===== config.mk =====
export PLATFORM = ihp-sg13g2
export DESIGN_NAME = serial_receiver
export DESIGN_NICKNAME = d
export VERILOG_FILES = /design/src/rtl/serial_receiver_pkg.sv /design/src/rtl/serial_receiver_rx_control_unit.sv /design/src/rtl/serial_receiver.sv
export SDC_FILE = /design/constraint.sdc
export NUM_CORES = 1
export LEC_CHECK = 0
export BUFFER_PORTS_ARGS = -buffer_cell sg13g2_buf_4
export CORE_ASPECT_RATIO = 0.9
export CORE_MARGIN = 35
export CORE_UTILIZATION = 45
export CTS_CLUSTER_DIAMETER = 100
export DETAILED_ROUTE_END_ITERATION = 8
export PLACE_DENSITY_LB_ADDON = 0.1
export SLEW_MARGIN = 20
export SYNTH_ARGS = -nofsm -noshare
export SYNTH_HDL_FRONTEND = slang
export SYNTH_SLANG_ARGS = --single-unit

===== constraint.sdc =====
create_clock -name clk_i -period 1 [get_ports clk_i]
set_input_delay 0.15 -clock clk_i [delete_from_list [all_inputs] [get_ports clk_i]]
set_output_delay 0.15 -clock clk_i [all_outputs]
set_load 0.05 [all_outputs]

===== src/rtl/serial_receiver_pkg.sv =====
// Shared definitions for the one-bit-per-clock serial link (receiver and transmitter sides).
package serial_receiver_pkg;

    typedef logic [2:0] rx_state_t;

    localparam rx_state_t StIdle     = 3'd0;
    localparam rx_state_t StData     = 3'd1;
    localparam rx_state_t StParity   = 3'd2;
    localparam rx_state_t StStop     = 3'd3;
    localparam rx_state_t StWaitHigh = 3'd4;

    // Frame length in bit-times: start + data + optional parity + stop.
    function automatic int unsigned frame_len(input int unsigned data_width,
                                              input int unsigned parity_en);
        return data_width + parity_en + 2;
    endfunction

endpackage


===== src/rtl/serial_receiver_rx_control_unit.sv =====
// Receiver control unit: frame FSM, bit counter and the per-frame accept/error verdict.
module serial_receiver_rx_control_unit
    import serial_receiver_pkg::*;
#(
    parameter int unsigned DATA_WIDTH = 8,
    parameter int unsigned PARITY_EN  = 0,
    parameter int unsigned PARITY_ODD = 0
) (
    input  logic clk_i,
    input  logic arst_i,
    input  logic rx_i,
    output logic shift_en_o,
    output logic accept_o,
    output logic busy_o,
    output logic frame_error_o,
    output logic parity_error_o
);

    localparam int unsigned CntW = $clog2(DATA_WIDTH + 1);
    localparam logic [CntW-1:0] LastBit = CntW'(DATA_WIDTH - 1);

    rx_state_t       state_q, state_d;
    logic [CntW-1:0] cnt_q, cnt_d;
    logic            par_q, par_d;
    logic            par_bad_q, par_bad_d;
    logic            ferr_q, ferr_d;
    logic            perr_q, perr_d;
    logic            accept;

    always_comb begin
        state_d   = state_q;
        cnt_d     = cnt_q;
        par_d     = par_q;
        par_bad_d = par_bad_q;
        ferr_d    = 1'b0;
        perr_d    = 1'b0;
        accept    = 1'b0;
        case (state_q)
            StIdle: begin
                if (!rx_i) begin
                    state_d   = StData;
                    cnt_d     = '0;
                    par_d     = 1'b0;
                    par_bad_d = 1'b0;
                end
            end
            StData: begin
                cnt_d = cnt_q + 1'b1;
                par_d = par_q ^ rx_i;
                if (cnt_q == LastBit) begin
                    state_d = (PARITY_EN != 0) ? StParity : StStop;
                end
            end
            StParity: begin
                par_bad_d = rx_i != (par_q ^ (PARITY_ODD != 0));
                state_d   = StStop;
            end
            StStop: begin
                // A bad stop bit masks any parity verdict for the same frame.
                if (!rx_i) begin
                    ferr_d  = 1'b1;
                    state_d = StWaitHigh;
                end else if (par_bad_q) begin
                    perr_d  = 1'b1;
                    state_d = StIdle;
                end else begin
                    accept  = 1'b1;
                    state_d = StIdle;
                end
            end
            StWaitHigh: begin
                if (rx_i) begin
                    state_d = StIdle;
                end
            end
            default: state_d = StIdle;
        endcase
    end

    always_ff @(posedge clk_i or posedge arst_i) begin
        if (arst_i) begin
            state_q   <= StIdle;
            cnt_q     <= '0;
            par_q     <= 1'b0;
            par_bad_q <= 1'b0;
            ferr_q    <= 1'b0;
            perr_q    <= 1'b0;
        end else begin
            state_q   <= state_d;
            cnt_q     <= cnt_d;
            par_q     <= par_d;
            par_bad_q <= par_bad_d;
            ferr_q    <= ferr_d;
            perr_q    <= perr_d;
        end
    end

    assign shift_en_o     = (state_q == StData);
    assign accept_o       = accept;
    assign busy_o         = (state_q != StIdle);
    assign frame_error_o  = ferr_q;
    assign parity_error_o = perr_q;

endmodule


===== src/rtl/serial_receiver.sv =====
// Serial link receiver: deserializes frames into a hold-until-acknowledged output word.
module serial_receiver
    import serial_receiver_pkg::*;
#(
    parameter int unsigned DATA_WIDTH = 8,
    parameter int unsigned PARITY_EN  = 0,
    parameter int unsigned PARITY_ODD = 0
) (
    input  logic                  clk_i,
    input  logic                  arst_i,
    input  logic                  rx_i,
    input  logic                  read_ack_i,
    output logic [DATA_WIDTH-1:0] data_out_o,
    output logic                  data_valid_o,
    output logic                  busy_o,
    output logic                  frame_error_o,
    output logic                  parity_error_o,
    output logic                  overrun_o
);

    logic [DATA_WIDTH-1:0] shift_q, shift_d;
    logic [DATA_WIDTH-1:0] data_q, data_d;
    logic                  valid_q, valid_d;
    logic                  ovr_q, ovr_d;
    logic                  shift_en;
    logic                  accept;
    logic                  load;

    serial_receiver_rx_control_unit #(
        .DATA_WIDTH (DATA_WIDTH),
        .PARITY_EN  (PARITY_EN),
        .PARITY_ODD (PARITY_ODD)
    ) u_ctrl (
        .clk_i          (clk_i),
        .arst_i         (arst_i),
        .rx_i           (rx_i),
        .shift_en_o     (shift_en),
        .accept_o       (accept),
        .busy_o         (busy_o),
        .frame_error_o  (frame_error_o),
        .parity_error_o (parity_error_o)
    );

    always_comb begin
        shift_d = shift_q;
        if (shift_en) begin
            shift_d = {rx_i, shift_q[DATA_WIDTH-1:1]};
        end
        // An ack in the accept cycle frees the register for the incoming word.
        load    = accept & (~valid_q | read_ack_i);
        data_d  = load ? shift_q : data_q;
        valid_d = valid_q;
        if (load) begin
            valid_d = 1'b1;
        end else if (read_ack_i) begin
            valid_d = 1'b0;
        end
        ovr_d = read_ack_i ? 1'b0 : (ovr_q | (accept & valid_q));
    end

    always_ff @(posedge clk_i or posedge arst_i) begin
        if (arst_i) begin
            shift_q <= '0;
            data_q  <= '0;
            valid_q <= 1'b0;
            ovr_q   <= 1'b0;
        end else begin
            shift_q <= shift_d;
            data_q  <= data_d;
            valid_q <= valid_d;
            ovr_q   <= ovr_d;
        end
    end

    assign data_out_o   = data_q;
    assign data_valid_o = valid_q;
    assign overrun_o    = ovr_q;

endmodule

==> impl_metrics.csv, run 1 <==
group,metric,value,unit
clocking,cts_tree,"done",
layout,area_delta_synth_final,19.42,%
synth,synth.area.top_cells,"dfrbpq_1 62%, mux2_1 13%, o21ai_1 3.9%",
global_routing,overflow,0,
setup_path,end_kind,"register",
timing,clock_skew,5.193,ps
place,io_buffers,16,
clocking,clock-sinks,29,
clocking,path_clk_slew,40,ps
synth,synth_top_area_frac,0.6180,
clocking,clk_latency,220,ps
clocking,cts.path.max_buffers,2,
timing,slew_headroom,0.8952,
timing,slew_viol_final,0,
global_routing,grt_max_degree,9,
route,first_pass_iters,5,
min_path,worst_hold_path_type,"in -> reg",
floorplan,start_util,0.4778,
layout,drive_above_1_share,0.2662,
synth,synthesis.area,2299,um2
global_routing,top_usage_layer,"Metal2",
setup_path,setup.worst_path.start,"u_ctrl.state_q[2]",
timing,tightest_slew,262.7,ps
synth,yosys.area.top_type,"dfrbpq_1",
timing,setup_violations,0,
place,globalplace.congestion,0.4848,
setup_path,crit_type,"reg -> reg",
setup_path,r2r_start,"u_ctrl.state_q[2]",
layout,post-route-util,0.5705,
route,wl_per_cell,25.94,um
setup_path,start_kind,"register",
synth,synth-seq-cells,29,
route,wl,3.606,mm
synth,ys_warn_count,1,
layout,final_common_cell,"dfrbpq_1",
layout,fillers,250,
clocking,htreeDepth,3,
global_routing,grt_pass1_vias,875,
min_path,min_from,"read_ack_i",
timing,finalHoldViolations,0,
min_path,whs_path_depth,2,
floorplan,die_w,145.3,um
synth,synth.net_count,109,
setup_path,path_max_fanout,8,
floorplan,core,4812,um2
synth,avgSynthCellArea,21.89,um2
floorplan,fp.dieH,137.8,um
layout,final_cell_mix,"28 x dfrbpq_1, 27 x buf_4, 16 x mux2_1, 10 x o21ai_1, 9 x inv_1",
clocking,root_buffer,"buf_4",
floorplan,dieArea,20030,um2
synth,yosys.cell_types.count,21,
timing,period_needed,932.8,ps
job,drv_cap,0,
layout,diodes,0,
route,vias,851,
layout,nets,142,
power,pwr_density_cell,1544,nW/um2
power,vdd_drop_max,10920,uV
floorplan,taps,0,
global_routing,antenna_found_initial,0,
synth,synthCells,105,
clocking,cts_buffers,9,
global_routing,grt_pass1_wl,5.472,mm
synth,yosysSeqAreaShare,0.6180,
clocking,hold_buffers,0,
setup_path,cp.required,1100,ps
route,ant_nets,0,
setup_path,cp.arrival,1030,ps
timing,drv_fanout,0,
outcome,status,"completed",
floorplan,rows,17,
global_routing,grt_util_metal4,0,
route,vias_per_cell,6.122,
floorplan,ioPinCount,17,
timing,whs,60.18,ps
route,drc,0,
timing,min_period_over_period,0.9328,
route,drt_iter0_drc,42,
global_routing,track_usage,0.02530,
timing,max_freq,1072,MHz
setup_path,r2r_cells,4,
timing,rsz0062_at_grt,"false",
global_routing,grt_use_metal2,0.05404,
global_routing,use_metal3,0.04760,
place,dp_hpwl,2.656,mm
power,leakage,0.1476,uW
per-layer routing:
metal | wire, um | share of wire
Metal5 | 2 | 0.00055
Metal4 | 13 | 0.0036
Metal3 | 1797 | 0.50
Metal2 | 1793 | 0.50
per-stage QoR:
stage               setup TNS [ps]  instance area, um2  power [uW]  std cells  worst slack [ps]
floorplan                   -697.3                2301        3261        105            -87.16
CTS                              0                2740        4282        140             21.84
finish                           0                2745        4238        139             67.17
global placement                 0                2582        3621        128             78.04
detailed placement               0                2582        3640        128             73.00
global route                     0                2745        4432        139             3.244
power breakdown:
group	switching, uW	total, uW	internal [uW]
Clock	281	618	337
Sequential	218	2440	2220
Combinational	600	1180	583
Total	1100	4240	3140
synth_stat cells:
| master | number |
|---|---|
| o21ai_1 | 10 |
| nand2b_1 | 1 |
| a21o_1 | 1 |
| buf_1 | 2 |
| or4_1 | 4 |
| xnor2_1 | 1 |
| nand3_1 | 6 |
| dfrbpq_1 | 29 |
| nor4_2 | 1 |
| or2_1 | 2 |
| nor2_1 | 3 |
| a21oi_1 | 5 |
| nor2b_1 | 6 |
| inv_1 | 7 |
| nor4_1 | 1 |
| buf_4 | 1 |
| nor3_1 | 3 |
| nand3b_1 | 1 |
| buf_8 | 2 |
| mux2_1 | 16 |
| nand2_1 | 3 |
critical path, cell delays in order (launching register included):
cell and delay, ps:
dfrbpq_1 220, nand3b_1 160, nor4_2 110, buf_4 160, mux2_1 170
state kept, by name, summed over array words and instances (netlist names):
signal                 count
data_out_o                 8
shift_q                    8
u_ctrl.cnt_q               4
u_ctrl.state_q             3
data_valid_o               1
overrun_o                  1
u_ctrl.frame_error_o       1
u_ctrl.par_bad_q           1
u_ctrl.par_q               1
u_ctrl.parity_error_o      1
worst paths after layout:
path	endpoint	slack, ps
setup / recovery	data_out_o[4]	70
hold / removal	overrun_o	60
setup reg to reg	data_out_o[4]	70
hold reg to reg	overrun_o	290
max in group asynchronous	u_ctrl.state_q[0]	480
min in group asynchronous	data_out_o[2]	230
timing repair:
| action | in CTS | in global routing |
|---|---|---|
| resized for setup | 3 | 2 |
| endpoints found under the setup margin | 1 | 1 |
| setup buffers | 0 | 0 |
cells by family after synthesis:
| logic type | synth area share |
|---|---|
| buffers and inverters | 0.04972 |
| muxes | 0.1263 |
| AOI/OAI and AO/OA | 0.06472 |
| DFF | 0.6180 |
| xor gates and xnor gates | 0.006314 |
| and+or+nand+nor | 0.1350 |
cell type report:
cell class / count / area, um2 / area share
Timing Repair Buffer: 27 / 364.7 / 0.1328
Inverter: 7 / 39.92 / 0.01454
Clock buffer: 9 / 130.6 / 0.04759
Clock inverter: 3 / 16.33 / 0.005948
Sequential cell: 29 / 1422 / 0.5182
Multi-Input combinational cell: 64 / 771.1 / 0.2809
Power figures use the tool's default switching activity.
==> run 2, diff against run 1 <==
Settings changed: BUFFER_PORTS_ARGS -buffer_cell sg13g2_buf_4 to -buffer_cell sg13g2_buf_2, CTS_CLUSTER_DIAMETER 100 to default.
==> run 2 against run 1 <==
Against the previous run: worst setup slack worse by 2.0 ps; non-clock buffer count rose by 1; critical endpoint is now busy_o; clock power barely moved; design area is 3.8% lower; global-route usage grew 0.087 points; routed wire length grew 2.9%; critical path depth did not move; combinational power is 5% lower; sequential power about the same; largest cell class unchanged; total power decreased by 1.5%; via count shrank 3.6%; final cell count up 0.72%.
==> impl_metrics.csv, run 2 (synthesis results as in run 1) <==
group,metric,value,unit
layout,final_cell_mix,"27 x dfrbpq_1, 16 x mux2_1, 16 x buf_2, 11 x buf_4, 10 x o21ai_1",
setup_path,r2r_start,"u_ctrl.state_q[2]",
setup_path,crit_type,"reg -> out",
setup_path,setup.worst_path.start,"u_ctrl.state_q[0]",
global_routing,track_usage,0.02616,
job,drv_cap,0,
power,leakage,0.1506,uW
timing,slew_headroom,0.8887,
floorplan,start_util,0.4778,
layout,area_delta_synth_final,14.92,%
floorplan,ioPinCount,17,
floorplan,rows,17,
timing,min_period_over_period,0.9348,
place,io_buffers,16,
timing,setup_violations,0,
timing,max_freq,1070,MHz
floorplan,fp.dieH,137.8,um
setup_path,crit_slowest_cell,"dfrbpq_1",
setup_path,cp.required,850,ps
min_path,whs_path_depth,2,
global_routing,overflow,0,
layout,post-route-util,0.5490,
layout,seqCellArea,1424,um2
timing,tightest_slew,279.1,ps
setup_path,start_kind,"register",
route,route.metal4.wl,34,um
timing,finalSetupTns,0,ps
timing,drv_fanout,0,
min_path,worst_hold_path_type,"in -> reg",
route,ant_nets,0,
place,globalplace.congestion,0.4840,
floorplan,taps,0,
route,vias,820,
setup_path,path_max_fanout,8,
power,pwr_density_cell,1580,nW/um2
setup_path,cp.arrival,780,ps
floorplan,dieArea,20030,um2
floorplan,core,4812,um2
power,fin_total_pwr,4173,uW
layout,fin_area,2642,um2
setup_path,crit_family,"buffers and inverters",
layout,fillers,260,
global_routing,top_usage_layer,"Metal2",
floorplan,die_w,145.3,um
global_routing,antenna_found_initial,0,
layout,drive_above_1_share,0.2357,
timing,whs,55.37,ps
clocking,cts.path.max_buffers,2,
place,dp_hpwl,2.688,mm
clocking,root_buffer,"buf_4",
outcome,status,"completed",
clocking,clk_latency,220,ps
global_routing,grt_util_metal4,0,
setup_path,r2r-end,"data_out_o[0]",
global_routing,grt_pass1_vias,899,
clocking,cts_tree,"done",
route,vias_per_cell,5.857,
global_routing,grt_max_degree,9,
clocking,clock-sinks,29,
route,wl_per_cell,26.51,um
layout,final_common_cell,"dfrbpq_1",
layout,diodes,0,
place,placed_area,2482,um2
layout,nets,143,
route,drt_iter0_drc,36,
clocking,htreeDepth,3,
setup_path,r2r_slack,70,ps
route,first_pass_iters,4,
global_routing,grt_use_metal2,0.05990,
global_routing,use_metal3,0.04605,
timing,slew_viol_final,0,
route,metal3_length,1.739,mm
power,vdd_drop_max,9112,uV
timing,finalHoldViolations,0,
timing,rsz0062_at_grt,"false",
clocking,cts_buffers,9,
min_path,min_from,"read_ack_i",
global_routing,grt_pass1_wl,5.680,mm
route,wl,3.712,mm
setup_path,crit_chain,"buf_2 > inv_2 > nand2_1 > buf_4",
timing,clock_skew,3.909,ps
timing,period_needed,934.8,ps
layout,multiInputGateArea,767.5,um2
setup_path,r2r_cells,4,
clocking,postCtsSetupBuffers,0,
min_path,min_to,"overrun_o",
setup_path,end_kind,"primary output",
setup_path,path_buf_inv,3,
route,wirelength_metal2,1.939,mm
route,drc,0,
setup_path,cp_slowest_stage_delay,190,ps
clocking,path_clk_slew,40,ps
## run 2: cell types whose count changed in the layout (fill, tap and decap cells not counted)
cell,before,now
dfrbpq_2,1,2
nand2_2,1,0
dfrbpq_1,28,27
buf_4,27,11
buf_1,4,9
nand2_1,2,3
buf_2,3,16
buf_8,2,1
## run 2: per-stage QoR
| stage | std cells | setup slack (ps) |
|---|---|---|
| 2_1_floorplan | 105 | -87.16 |
| 3_3_place_gp | 128 | 78.17 |
| 3_5_place_dp | 128 | 40.79 |
| 4_1_cts | 140 | 19.41 |
| 5_1_grt | 140 | 0.04591 |
| 6_report | 140 | 65.19 |
## run 2: metal layers
| metal | vias to the layer above | share of wire |
|---|---|---|
| Metal1 | 458 | - |
| Metal2 | 352 | 0.52 |
| Metal3 | 10 | 0.47 |
| Metal4 | 0 | 0.0092 |
| Metal5 | - | 0 |
## run 2: how the worst max path moves through the flow
stage,depth (start not counted),endpoint,slack (ps)
3_5_place_dp,4,data_out_o[4],40
3_3_place_gp,4,data_out_o[4],80
4_1_cts,4,busy_o,20
6_report,4,busy_o,70
5_1_grt,4,busy_o,0.05
2_1_floorplan,5,data_out_o[0],-90
## run 2: timing repair
action / CTS / global route
cloned: 0 / 0
endpoints found under the setup margin: 1 / 9
gates resized for setup: 2 / 2
hold buffers: 0 / 0
## run 2: cell type report
class / count / share of cell area
Sequential cell: 29 / 0.5391
Multi-Input combinational cell: 64 / 0.2905
Timing Repair Buffer: 28 / 0.09959
Clock buffer: 9 / 0.04945
Inverter: 7 / 0.01511
Clock inverter: 3 / 0.006181
## run 2: power by group
| group | internal (uW) | total (uW) | switching, uW |
|---|---|---|---|
| Combinational | 522 | 1120 | 599 |
| Sequential | 2220 | 2430 | 213 |
| Clock | 337 | 618 | 281 |
